<file path="src/rtl/alu_issue_if.sv">
// Handshake bundle between the instruction source, the issue buffer and the ALU.
// The slave modport is the issue block's view; the master modport is the environment's.
interface alu_issue_if #(
  parameter int unsigned DATA_W = 32,
  parameter int unsigned OP_W   = 5
);
  logic              in_valid;
  logic              in_ready;
  logic [DATA_W-1:0] in_inst;
  logic [DATA_W-1:0] in_rs1;
  logic [DATA_W-1:0] in_rs2;
  logic              out_valid;
  logic              out_ready;
  logic [OP_W-1:0]   out_op;
  logic [DATA_W-1:0] out_src1;
  logic [DATA_W-1:0] out_src2;
  logic              out_illegal;
  logic [15:0]       issue_count;

  modport slave (
    input  in_valid, in_inst, in_rs1, in_rs2, out_ready,
    output in_ready, out_valid, out_op, out_src1, out_src2, out_illegal, issue_count
  );

  modport master (
    output in_valid, in_inst, in_rs1, in_rs2, out_ready,
    input  in_ready, out_valid, out_op, out_src1, out_src2, out_illegal, issue_count
  );
endinterface

</file>
<file path="src/rtl/alu_issue.sv">
// ALU issue stage: decodes an instruction into ALU op/operands and queues it in a
// 2-entry FIFO toward the ALU, counting legal requests handed downstream.
module alu_issue #(
  parameter int unsigned DATA_W = 32,
  parameter int unsigned OP_W   = 5,
  parameter int unsigned DEPTH  = 2
) (
  input logic        clk,
  input logic        reset,
  alu_issue_if.slave bus
);

  typedef struct packed {
    logic              ill;
    logic [OP_W-1:0]   op;
    logic [DATA_W-1:0] src1;
    logic [DATA_W-1:0] src2;
  } entry_t;

  entry_t      r_mem [2];
  logic        r_wptr;
  logic        r_rptr;
  logic [1:0]  r_count;
  logic        r_live;
  logic [15:0] r_issue_count;

  entry_t      w_dec;
  entry_t      w_head;
  logic [4:0]  w_alu_op;
  logic        w_imm_sel;
  logic [15:0] w_imm16;
  logic        w_in_ready;
  logic        w_out_valid;
  logic        w_push;
  logic        w_pop;
  logic        w_unused_inst;

  assign w_alu_op      = bus.in_inst[31:27];
  assign w_imm_sel     = bus.in_inst[26];
  assign w_imm16       = bus.in_inst[15:0];
  assign w_unused_inst = ^bus.in_inst[25:16];

  always_comb begin
    w_dec = '0;
    if (w_alu_op <= 5'h0F) begin
      w_dec.op   = OP_W'(w_alu_op);
      w_dec.src1 = bus.in_rs1;
      w_dec.src2 = w_imm_sel ? {{(DATA_W-16){w_imm16[15]}}, w_imm16} : bus.in_rs2;
    end else if (w_alu_op == 5'h10) begin
      w_dec.op   = OP_W'(w_alu_op);
      w_dec.src1 = bus.in_rs1;
      w_dec.src2 = DATA_W'({w_imm16, 16'h0000});
    end else begin
      w_dec.ill = 1'b1;
    end
  end

  // r_live holds in_ready low through reset and for the first edge after it.
  assign w_in_ready  = r_live && (r_count < 2'(DEPTH));
  assign w_out_valid = (r_count != 2'd0);
  assign w_push      = bus.in_valid && w_in_ready;
  assign w_pop       = w_out_valid && bus.out_ready;
  assign w_head      = r_mem[r_rptr];

  always_ff @(posedge clk or posedge reset) begin
    if (reset) begin
      r_mem[0]      <= '0;
      r_mem[1]      <= '0;
      r_wptr        <= 1'b0;
      r_rptr        <= 1'b0;
      r_count       <= 2'd0;
      r_live        <= 1'b0;
      r_issue_count <= 16'h0000;
    end else begin
      r_live <= 1'b1;
      if (w_push) begin
        r_mem[r_wptr] <= w_dec;
        r_wptr        <= ~r_wptr;
      end
      if (w_pop) begin
        r_rptr <= ~r_rptr;
        if (!w_head.ill) r_issue_count <= r_issue_count + 16'h0001;
      end
      unique case ({w_push, w_pop})
        2'b10:   r_count <= r_count + 2'd1;
        2'b01:   r_count <= r_count - 2'd1;
        default: r_count <= r_count;
      endcase
    end
  end

  assign bus.in_ready    = w_in_ready;
  assign bus.out_valid   = w_out_valid;
  assign bus.out_op      = w_head.op;
  assign bus.out_src1    = w_head.src1;
  assign bus.out_src2    = w_head.src2;
  assign bus.out_illegal = w_head.ill;
  assign bus.issue_count = r_issue_count;

endmodule

</file>
<file path="src/flat_wrapper.sv">
// flat-port wrapper written by rule: the top's interface ports become plain ports
module alu_issue_flat 
#(
  parameter int unsigned DATA_W = 32,
  parameter int unsigned OP_W   = 5,
  parameter int unsigned DEPTH  = 2
)
  (clk, reset, bus_in_valid, bus_in_inst, bus_in_rs1, bus_in_rs2, bus_out_ready, bus_in_ready, bus_out_valid, bus_out_op, bus_out_src1, bus_out_src2, bus_out_illegal, bus_issue_count);
  alu_issue_if #(.DATA_W(DATA_W), .OP_W(OP_W)) bus_i ();
  input logic clk;
  input logic reset;
  input wire logic [$bits(bus_i.in_valid)-1:0] bus_in_valid;
  input wire logic [$bits(bus_i.in_inst)-1:0] bus_in_inst;
  input wire logic [$bits(bus_i.in_rs1)-1:0] bus_in_rs1;
  input wire logic [$bits(bus_i.in_rs2)-1:0] bus_in_rs2;
  input wire logic [$bits(bus_i.out_ready)-1:0] bus_out_ready;
  output wire logic [$bits(bus_i.in_ready)-1:0] bus_in_ready;
  output wire logic [$bits(bus_i.out_valid)-1:0] bus_out_valid;
  output wire logic [$bits(bus_i.out_op)-1:0] bus_out_op;
  output wire logic [$bits(bus_i.out_src1)-1:0] bus_out_src1;
  output wire logic [$bits(bus_i.out_src2)-1:0] bus_out_src2;
  output wire logic [$bits(bus_i.out_illegal)-1:0] bus_out_illegal;
  output wire logic [$bits(bus_i.issue_count)-1:0] bus_issue_count;
  assign bus_i.in_valid = bus_in_valid;
  assign bus_i.in_inst = bus_in_inst;
  assign bus_i.in_rs1 = bus_in_rs1;
  assign bus_i.in_rs2 = bus_in_rs2;
  assign bus_i.out_ready = bus_out_ready;
  assign bus_in_ready = bus_i.in_ready;
  assign bus_out_valid = bus_i.out_valid;
  assign bus_out_op = bus_i.out_op;
  assign bus_out_src1 = bus_i.out_src1;
  assign bus_out_src2 = bus_i.out_src2;
  assign bus_out_illegal = bus_i.out_illegal;
  assign bus_issue_count = bus_i.issue_count;
  alu_issue #(.DATA_W(DATA_W), .OP_W(OP_W), .DEPTH(DEPTH)) u_core (.clk(clk), .reset(reset), .bus(bus_i));
endmodule
</file>
<file path="config.mk">
export PLATFORM = ihp-sg13g2
export DESIGN_NAME = alu_issue_flat
export DESIGN_NICKNAME = d
export VERILOG_FILES = /design/src/rtl/alu_issue_if.sv /design/src/rtl/alu_issue.sv /design/src/flat_wrapper.sv
export SDC_FILE = /design/constraint.sdc
export NUM_CORES = 1
export LEC_CHECK = 0
export ABC_AREA = 1
export BUFFER_PORTS_ARGS = -buffer_cell sg13g2_buf_2
export CORE_AREA = 18 18 226 229
export DETAILED_ROUTE_END_ITERATION = 7
export DIE_AREA = 0 0 244 247
export GPL_ROUTABILITY_DRIVEN = 0
export PLACE_DENSITY = 0.58
export SLEW_MARGIN = 20
export SYNTH_ARGS = -nofsm -noshare
export SYNTH_HDL_FRONTEND = slang
export SYNTH_SLANG_ARGS = --single-unit
</file>
<file path="constraint.sdc">
create_clock -name clk -period 3.9 [get_ports clk]
set_input_delay 0.39 -clock clk [delete_from_list [all_inputs] [get_ports clk]]
set_output_delay 0.39 -clock clk [all_outputs]
set_load 0.05 [all_outputs]
</file>
* Word level (Yosys, flattened, before mapping)
Cells that the tools add are included.
** Storage, ports and cells
- Register bits :: 161
- Input bits :: 100
- Logic and storage cells :: 48
** Cells by class
- Add/subtract/negate cells :: 3
- Order comparisons :: 5
- Eq/ne operators :: 3
- Mux-type cells :: 12
- Bitwise gates (word level) :: 5
- Reductions and logical operators :: 7
** Operators with widths (count)
- $mux 70 :: 4
- $bwmux 140 :: 1
- $mux 69 :: 2
- $demux 70 s1 :: 1
- $mux 32 :: 1
- $add 16x1->16 const B :: 1
- $eq 5x5->1 const B :: 1
- $le 5x4->1 const B :: 1
- $ge 2x2->1 const B :: 2
- $logic_and 1x1->1 :: 4
- $not 1->2 :: 2
- $pmux 2 s2 :: 1
- $reduce_bool 2->1 :: 2
- $not 1->1 :: 3
- $add 2x1->2 const B :: 1
- $eq 2x1->1 const B :: 1
- $eq 2x2->1 const B :: 1
- $lt 2x1->1 const B :: 1
- $lt 2x2->1 const B :: 1
- $mux 1 :: 2
- $reduce_and 2->1 :: 1
- $sub 2x1->2 const B :: 1

* Logic depth before layout (Yosys ltp)
Gate-level depths: netlist of the first run.
- Depth after elaboration :: 6
- Gate-level depth with buffers :: 11
- Mapped depth without buffers :: 10

* Least setup slack after synthesis of the first run
Ideal clock, no wire load.
- Path kind :: register to register
- Start point :: register u_core.r_live
- End point :: register u_core.r_mem[79] (netlist name)
- Setup time :: 130 ps
- Arrival time :: 1338 ps
- Slack :: 2432 ps
- Cell stages (with the launch flop) :: 9
- Buffers on the path :: 3
- Cells stage by stage :: dfrbpq_1 nor2b_1 nand2_1 nor2_1 buf_1 buf_2 buf_1 nand2_1 o21ai_1
** On the way
- Longest elaborated chain between the ends :: 2
** Ends and longest elaborated chain
- start, declared :: RTL line alu_issue.sv:24 : logic r_live;
- start signal, assigned :: RTL line alu_issue.sv:72 : r_live <= 1'b0;
- start signal, assigned :: RTL line alu_issue.sv:75 : r_live <= 1'b1;
- $logic_and 1x1->1 :: RTL line alu_issue.sv:59 : assign w_in_ready = r_live && (r_count < 2'(DEPTH));
- named net bus_in_ready :: RTL line flat_wrapper.sv:17 : output wire logic [$bits(bus_i.in_ready)-1:0] bus_in_ready;
- $logic_and 1x1->1 :: RTL line alu_issue.sv:61 : assign w_push = bus.in_valid && w_in_ready;
- end signal, assigned by index :: RTL line alu_issue.sv:77 : r_mem[r_wptr] <= w_dec;
- end, declared :: RTL line alu_issue.sv:20 : entry_t r_mem [2];
The timed path passes the listed nets, and every way through them passes these cells.
A chain may end at the register's enable or synchronous reset.

* Worst setup path in the final report of the first run
- Start point :: register u_core.r_rptr
- End point :: output bus_out_src2[23]
** On the way
- Longest elaborated chain between the ends :: 4
** Ends and longest elaborated chain
- start, declared :: RTL line alu_issue.sv:22 : logic r_rptr;
- start signal, assigned :: RTL line alu_issue.sv:81 : r_rptr <= ~r_rptr;
- $not 1->2 (not written as such) :: RTL line alu_issue.sv:63 : assign w_head = r_mem[r_rptr];
- $mux 70 (not written as such) (3 in series) :: RTL line alu_issue.sv:63
- end, declared :: RTL line flat_wrapper.sv:21 : output wire logic [$bits(bus_i.out_src2)-1:0] bus_out_src2;
Every way passes these cells. The select of a mux whose other input is x is not followed.

==> results of run 1 <==
-- registers in the layout (all words and copies together) (netlist names) --
signal	flops
u_core.r_wptr	1
u_core.bus.issue_count	16
u_core.r_count	2
u_core.r_mem	140
u_core.r_live	1
u_core.r_rptr	1
-- area by class of cell --
type	instances	area, um2
multi-input cells	520	4910
fillers	2726	25600
clock buffers	49	1500
clock inverters	1	5.44
tie cells	1	7.26
inverters	142	787
repair buffers	289	2420
flip-flops and latches	161	7890
-- critical path, cell delays in order (launching register included) --
cell and delay, ps:
dfrbpq_1 280, buf_1 230, buf_1 200, buf_1 200, buf_1 270, mux2_1 230
buf_2 140
-- worst paths after layout --
path | end | start | slack (ps)
max in group asynchronous | u_core.r_mem[111]$_DFFE_PP0P_ | reset | 2460
worst min register to register | u_core.r_mem[64]$_DFFE_PP0P_ | u_core.r_mem[64]$_DFFE_PP0P_ | 290
worst max register to register | u_core.r_mem[38]$_DFFE_PP0P_ | u_core.r_count[1]$_DFFE_PP0P_ | 2000
min in group asynchronous | u_core.bus.issue_count[14]$_DFFE_PP0P_ | reset | 590
worst max-delay path | bus_out_src2[23] | u_core.r_rptr$_DFFE_PP0P_ | 1580
worst min-delay path | u_core.r_mem[110]$_DFFE_PP0P_ | bus_in_rs1[8] | 200
-- logic make-up (layout without fill, tap and decap cells) --
| kind of cell | Yosys count | after routing |
|---|---|---|
| AOI/OAI and AO/OA | 251 | 251 |
| and+or+nand+nor | 223 | 223 |
| buffers and inverters | 203 | 481 |
| DFF | 161 | 161 |
| muxes | 33 | 33 |
| xor gates and xnor gates | 13 | 13 |
| other | 1 | 1 |
-- report_power, final --
group | total, W | switching, W | internal, W
Sequential | 0.00333 | 0.000190 | 0.00314
Combinational | 0.00230 | 0.00157 | 0.000724
Clock | 0.00177 | 0.000551 | 0.00122
Total | 0.00740 | 0.00231 | 0.00508
-- per-layer routing --
metal   vias to the layer above  wire length (um)  global-route usage [%]
Metal5                        -                 7                       0
Metal1                     3581                 -                       -
Metal3                       77             13900                    11.0
Metal4                        2               364                 0.00711
Metal2                     3005             16600                    16.6
-- cells in the final DEF, fill, tap and decap left out --
| master | count |
|---|---|
| nor3_2 | 3 |
| o21ai_1 | 171 |
| nand2_1 | 88 |
| nand2_2 | 2 |
| buf_8 | 33 |
| buf_16 | 16 |
| nand4_1 | 3 |
| a22oi_1 | 16 |
| nand2b_1 | 2 |
| inv_8 | 1 |
| mux2_1 | 33 |
| nand3_1 | 72 |
| nor2_2 | 2 |
| inv_1 | 141 |
| dfrbpq_1 | 161 |
| tiehi | 1 |
| nor2_1 | 44 |
| inv_2 | 1 |
| nor2b_1 | 3 |
| xnor2_1 | 11 |
| xor2_1 | 2 |
| buf_1 | 112 |
| buf_2 | 177 |
| a21oi_1 | 64 |
| nor3_1 | 4 |
-- per-stage QoR --
stage               utilization, %  hold slack, ps  cells  instance area (um2)
finish                        40.6             203   1163                17500
global route                  40.6             143   1163                17500
CTS                           40.6             156   1163                17500
detailed placement            37.1             280   1113                16000
global placement              37.1             278   1113                16000
floorplan                        -             266    885                14100
==> impl_metrics.json, run 1 <==
{
  "synth-compound-area-share_pct": 16.4,
  "via_count": 6665,
  "ios": 188,
  "numPortBuffers": 177,
  "firstDrtPassIters": 4,
  "muxShareOfSynthArea_pct": 4.25,
  "synth_seq_area_share_pct": 56.0,
  "clock_latency_ps": 370,
  "arrival_ps": 1930,
  "netlist_area_mm2": 0.0141,
  "slew_headroom_pct": 88.3,
  "fin_crit_sh_pct": 59.4,
  "synthTopCellsByArea": "dfrbpq_1 (56%), o21ai_1 (11%), inv_1 (5.4%)",
  "cts_hold_buf": 0,
  "wl_per_cell_um": 26.6,
  "yosysMostFrequentCell": "o21ai_1",
  "cts_buffers": 49,
  "dpl_worst_slack_ps": 1870,
  "finalSetupTns_ps": 0,
  "p_per_area_mw_per_mm2": 422,
  "grt_max_degree": 17,
  "drv_fanout": 1,
  "hold_depth": 3,
  "die_h_um": 247,
  "num-nets-final": 1264,
  "layout-drive-gt1-share_pct": 20.2,
  "taps": 0,
  "die_area_mm2": 0.0603,
  "synth_warnings": 1,
  "ir_drop_mv": 8.03,
  "syn_inst": 885,
  "critPathRequiredTime_ps": 3510,
  "reg2reg_depth": 11,
  "fin_worst_skew_ps": 9.06,
  "rows": 55,
  "total_power_w": 0.00740,
  "cellLeakagePower_nw": 1690,
  "grt_pass1_vias": 6953,
  "grt.overflow.total": 0,
  "core_mm2": 0.0431,
  "end_kind": "output port",
  "violations": "max-fanout violations",
  "wirelength_um": 30900,
  "setup_violations": 0,
  "crit_type": "reg2out",
  "drc": 0,
  "cts-root-buf": "buf_8",
  "rsz0062_at_grt": "false",
  "postRouteAntennaNets": 0,
  "min_period_ps": 2320,
  "synth_comb_area_leader": "compound AO/OA/AOI/OAI gates",
  "clk_path_buf_depth": 3,
  "slew_violations": 0,
  "viasPerCell": 5.73,
  "path_max_fanout": 8,
  "antenna_found_initial": 0,
  "status": "complete, but fails checks",
  "cts_setup_buffers": 0,
  "fmax_ghz": 0.432,
  "synth-xor-area-share_pct": 1.34,
  "grt_use_total_pct": 6.79,
  "synth.top_cell.area_share_pct": 56.0,
  "startpoint_type": "register",
  "hold_viol_final": 0,
  "dp_hpwl_um": 24000,
  "grt_pass1_wl_um": 47300,
  "timing.final.ws_setup_ps": 1580,
  "cts_sinks": 161,
  "die_w_um": 244,
  "synth_cell_types": 24,
  "cap_violations": 0,
  "cts_tree": "built",
  "synthToLayoutAreaGrowth_pct": 24.3,
  "dr.first_iter.drc_count": 284,
  "start_util_pct": 32.7,
  "mappedNetlistNets": 985,
  "avgSynthCellArea_um2": 15.9,
  "synthSimpleGateAreaFrac_pct": 12.9,
  "ys_ff_latch": 161,
  "cts_resized": 0,
  "synthTopCellsByCount": "o21ai_1 (171), dfrbpq_1 (161), inv_1 (140)",
  "htree_num_levels": 5,
  "clk_pin_slew_ps": 30,
  "worst_slew_pin_slew_ps": 293,
  "hp-class": "in2reg",
  "yosysTopAreaCell": "dfrbpq_1",
  "diodes": 0,
  "synth_flop_cell": "dfrbpq_1"
}
Note: power is estimated with default switching activity, not from simulation.
==> run 2: changes to the inputs <==
- PLACE_DENSITY: 0.58 -> 0.6
- clock period: 3.9 -> 2.1 ns (I/O delays scaled with it)
==> run 2 against run 1 <==
  * The flow still finishes with violations (max-fanout violations)
  * Total power is 87% higher
  * Non-clock buffer count is 38 higher
  * Register-to-register slack worse by 1400 ps
  * Flip-flop and latch count stayed put
  * Clock skew is 1.8 ps higher
  * Combinational power is 89% higher
  * Final area is 3.0% higher
  * Routed wire length is 0.90% higher
  * Global-route usage hardly changed
  * Via count is 0.72% higher
  * Clock power is 86% higher
  * Highest routed layer is now Metal4
==> impl_metrics.json, run 2 (synthesized netlist as in run 1, its figures left out) <==
{
  "grt_max_degree": 17,
  "r2r_slack_ps": 580,
  "worst_slew_pin_slew_ps": 272,
  "drc": 0,
  "min_period_ps": 1830,
  "timing.final.ws_setup_ps": 270,
  "core_mm2": 0.0431,
  "htree_num_levels": 5,
  "grt_use_total_pct": 6.84,
  "die_w_um": 244,
  "viasPerCell": 5.59,
  "clock_latency_ps": 370,
  "largest-register": "u_core.r_mem",
  "layout-drive-gt1-share_pct": 20.8,
  "end_kind": "output port",
  "clk_pin_slew_ps": 30,
  "grt_pass1_vias": 7091,
  "firstDrtPassIters": 4,
  "rsz0062_at_grt": "false",
  "placed_cell_area_mm2": 0.0162,
  "path_max_fanout": 8,
  "grt.overflow.total": 0,
  "dp_hpwl_um": 24300,
  "dr.first_iter.drc_count": 286,
  "violations": "max-fanout violations",
  "cts_sinks": 161,
  "hold_viol_final": 0,
  "cts-root-buf": "buf_8",
  "diodes": 0,
  "hp-class": "in2reg",
  "antenna_found_initial": 0,
  "arrival_ps": 1620,
  "via_count": 6713,
  "cts_setup_buffers": 0,
  "num-nets-final": 1302,
  "status": "complete, but fails checks",
  "ir_drop_mv": 8.26,
  "critPathRequiredTime_ps": 1890,
  "rows": 55,
  "ios": 188,
  "dpl_worst_slack_ps": 520,
  "slew_violations": 0,
  "taps": 0,
  "fin_hold_ws_ps": 22.4,
  "fin_area_mm2": 0.0180,
  "layout_common_cells": "buf_2 (187), o21ai_1 (171), dfrbpq_1 (160)",
  "fin_crit_sh_pct": 87.2,
  "largest_reg_flops": 140,
  "clk_path_buf_depth": 3,
  "wirelength_um": 31200,
  "synthToLayoutAreaGrowth_pct": 28.1,
  "fin_worst_skew_ps": 10.9,
  "cts_buffers": 49,
  "route.metal4.wl_um": 587,
  "cellLeakagePower_nw": 1670,
  "startpoint_type": "register",
  "grt_pass1_wl_um": 47600,
  "fin_util_pct": 41.9,
  "postRouteAntennaNets": 0,
  "die_h_um": 247,
  "drv_fanout": 1,
  "wl_metal3_um": 14000,
  "setup_violations": 0,
  "metal2_length_um": 16600,
  "start_util_pct": 32.7,
  "fmax_ghz": 0.546,
  "p_per_area_mw_per_mm2": 766,
  "crit_type": "reg2out",
  "numPortBuffers": 177,
  "die_area_mm2": 0.0603,
  "cap_violations": 0,
  "cts_tree": "built",
  "layout_commonest_cell": "buf_2",
  "slew_headroom_pct": 89.1,
  "finalSetupTns_ps": 0,
  "wl_per_cell_um": 25.9
}
## run 2: changes by cell type in the layout (fill, tap and decap cells not counted), moves of 3 or more
cell / before / now
buf_8: 33 / 36
buf_2: 177 / 187
dlygate4sd3_1: 0 / 20
buf_1: 112 / 117
## run 2: final timing paths
path / cells after the start / endpoint / startpoint
setup / recovery: 7 / bus_out_src1[13] / u_core.r_rptr$_DFFE_PP0P_
hold / removal: 3 / u_core.r_mem[104]$_DFFE_PP0P_ / bus_in_rs1[2]
setup reg to reg: 10 / u_core.r_mem[20]$_DFFE_PP0P_ / u_core.r_live$_DFF_PP0_
hold reg to reg: 2 / u_core.r_mem[67]$_DFFE_PP0P_ / u_core.r_mem[67]$_DFFE_PP0P_
max in group asynchronous: 5 / u_core.r_mem[28]$_DFFE_PP0P_ / reset
min in group asynchronous: 2 / u_core.r_mem[48]$_DFFE_PP0P_ / reset
## run 2: cell type report
type,instances,area [um2]
Tie cell,1,7.26
Sequential cell,161,7890
Inverter,142,789
Timing Repair Buffer,327,2940
Clock inverter,1,5.44
Clock buffer,49,1500
Fill cell,2697,25100
Multi-Input combinational cell,520,4910
## run 2: metal layers
layer	vias up	global-route usage, %	share of wire, %
Metal4	0	0.128	1.9
Metal5	-	0	0
Metal2	2990	16.3	53
Metal1	3654	-	-
Metal3	69	11.4	45
## run 2: worst max-delay path: stages, from the launching register on
cell      delay, ps
dfrbpq_2        270
buf_8           120
buf_1           180
buf_1           180
buf_1           190
nand2_1         100
o21ai_1          50
buf_2           160
## run 2: per-stage QoR
stage	total power (W)	cells
after floorplan	0.00924	885
after global placement	0.0106	1131
after detailed placement	0.0106	1131
after CTS	0.0140	1201
after global routing	0.0145	1201
final	0.0138	1201
## run 2: repair_timing
action	CTS	global route
hold endpoints to repair	34	0
hold buffers	20	0
endpoints found under the setup margin	0	6
gates resized for setup	0	1
## run 2: where the power goes
part           internal (W)  total (W)  switching (W)
Combinational       0.00141    0.00434        0.00293
Sequential          0.00584    0.00620       0.000362
Clock               0.00226    0.00329        0.00103
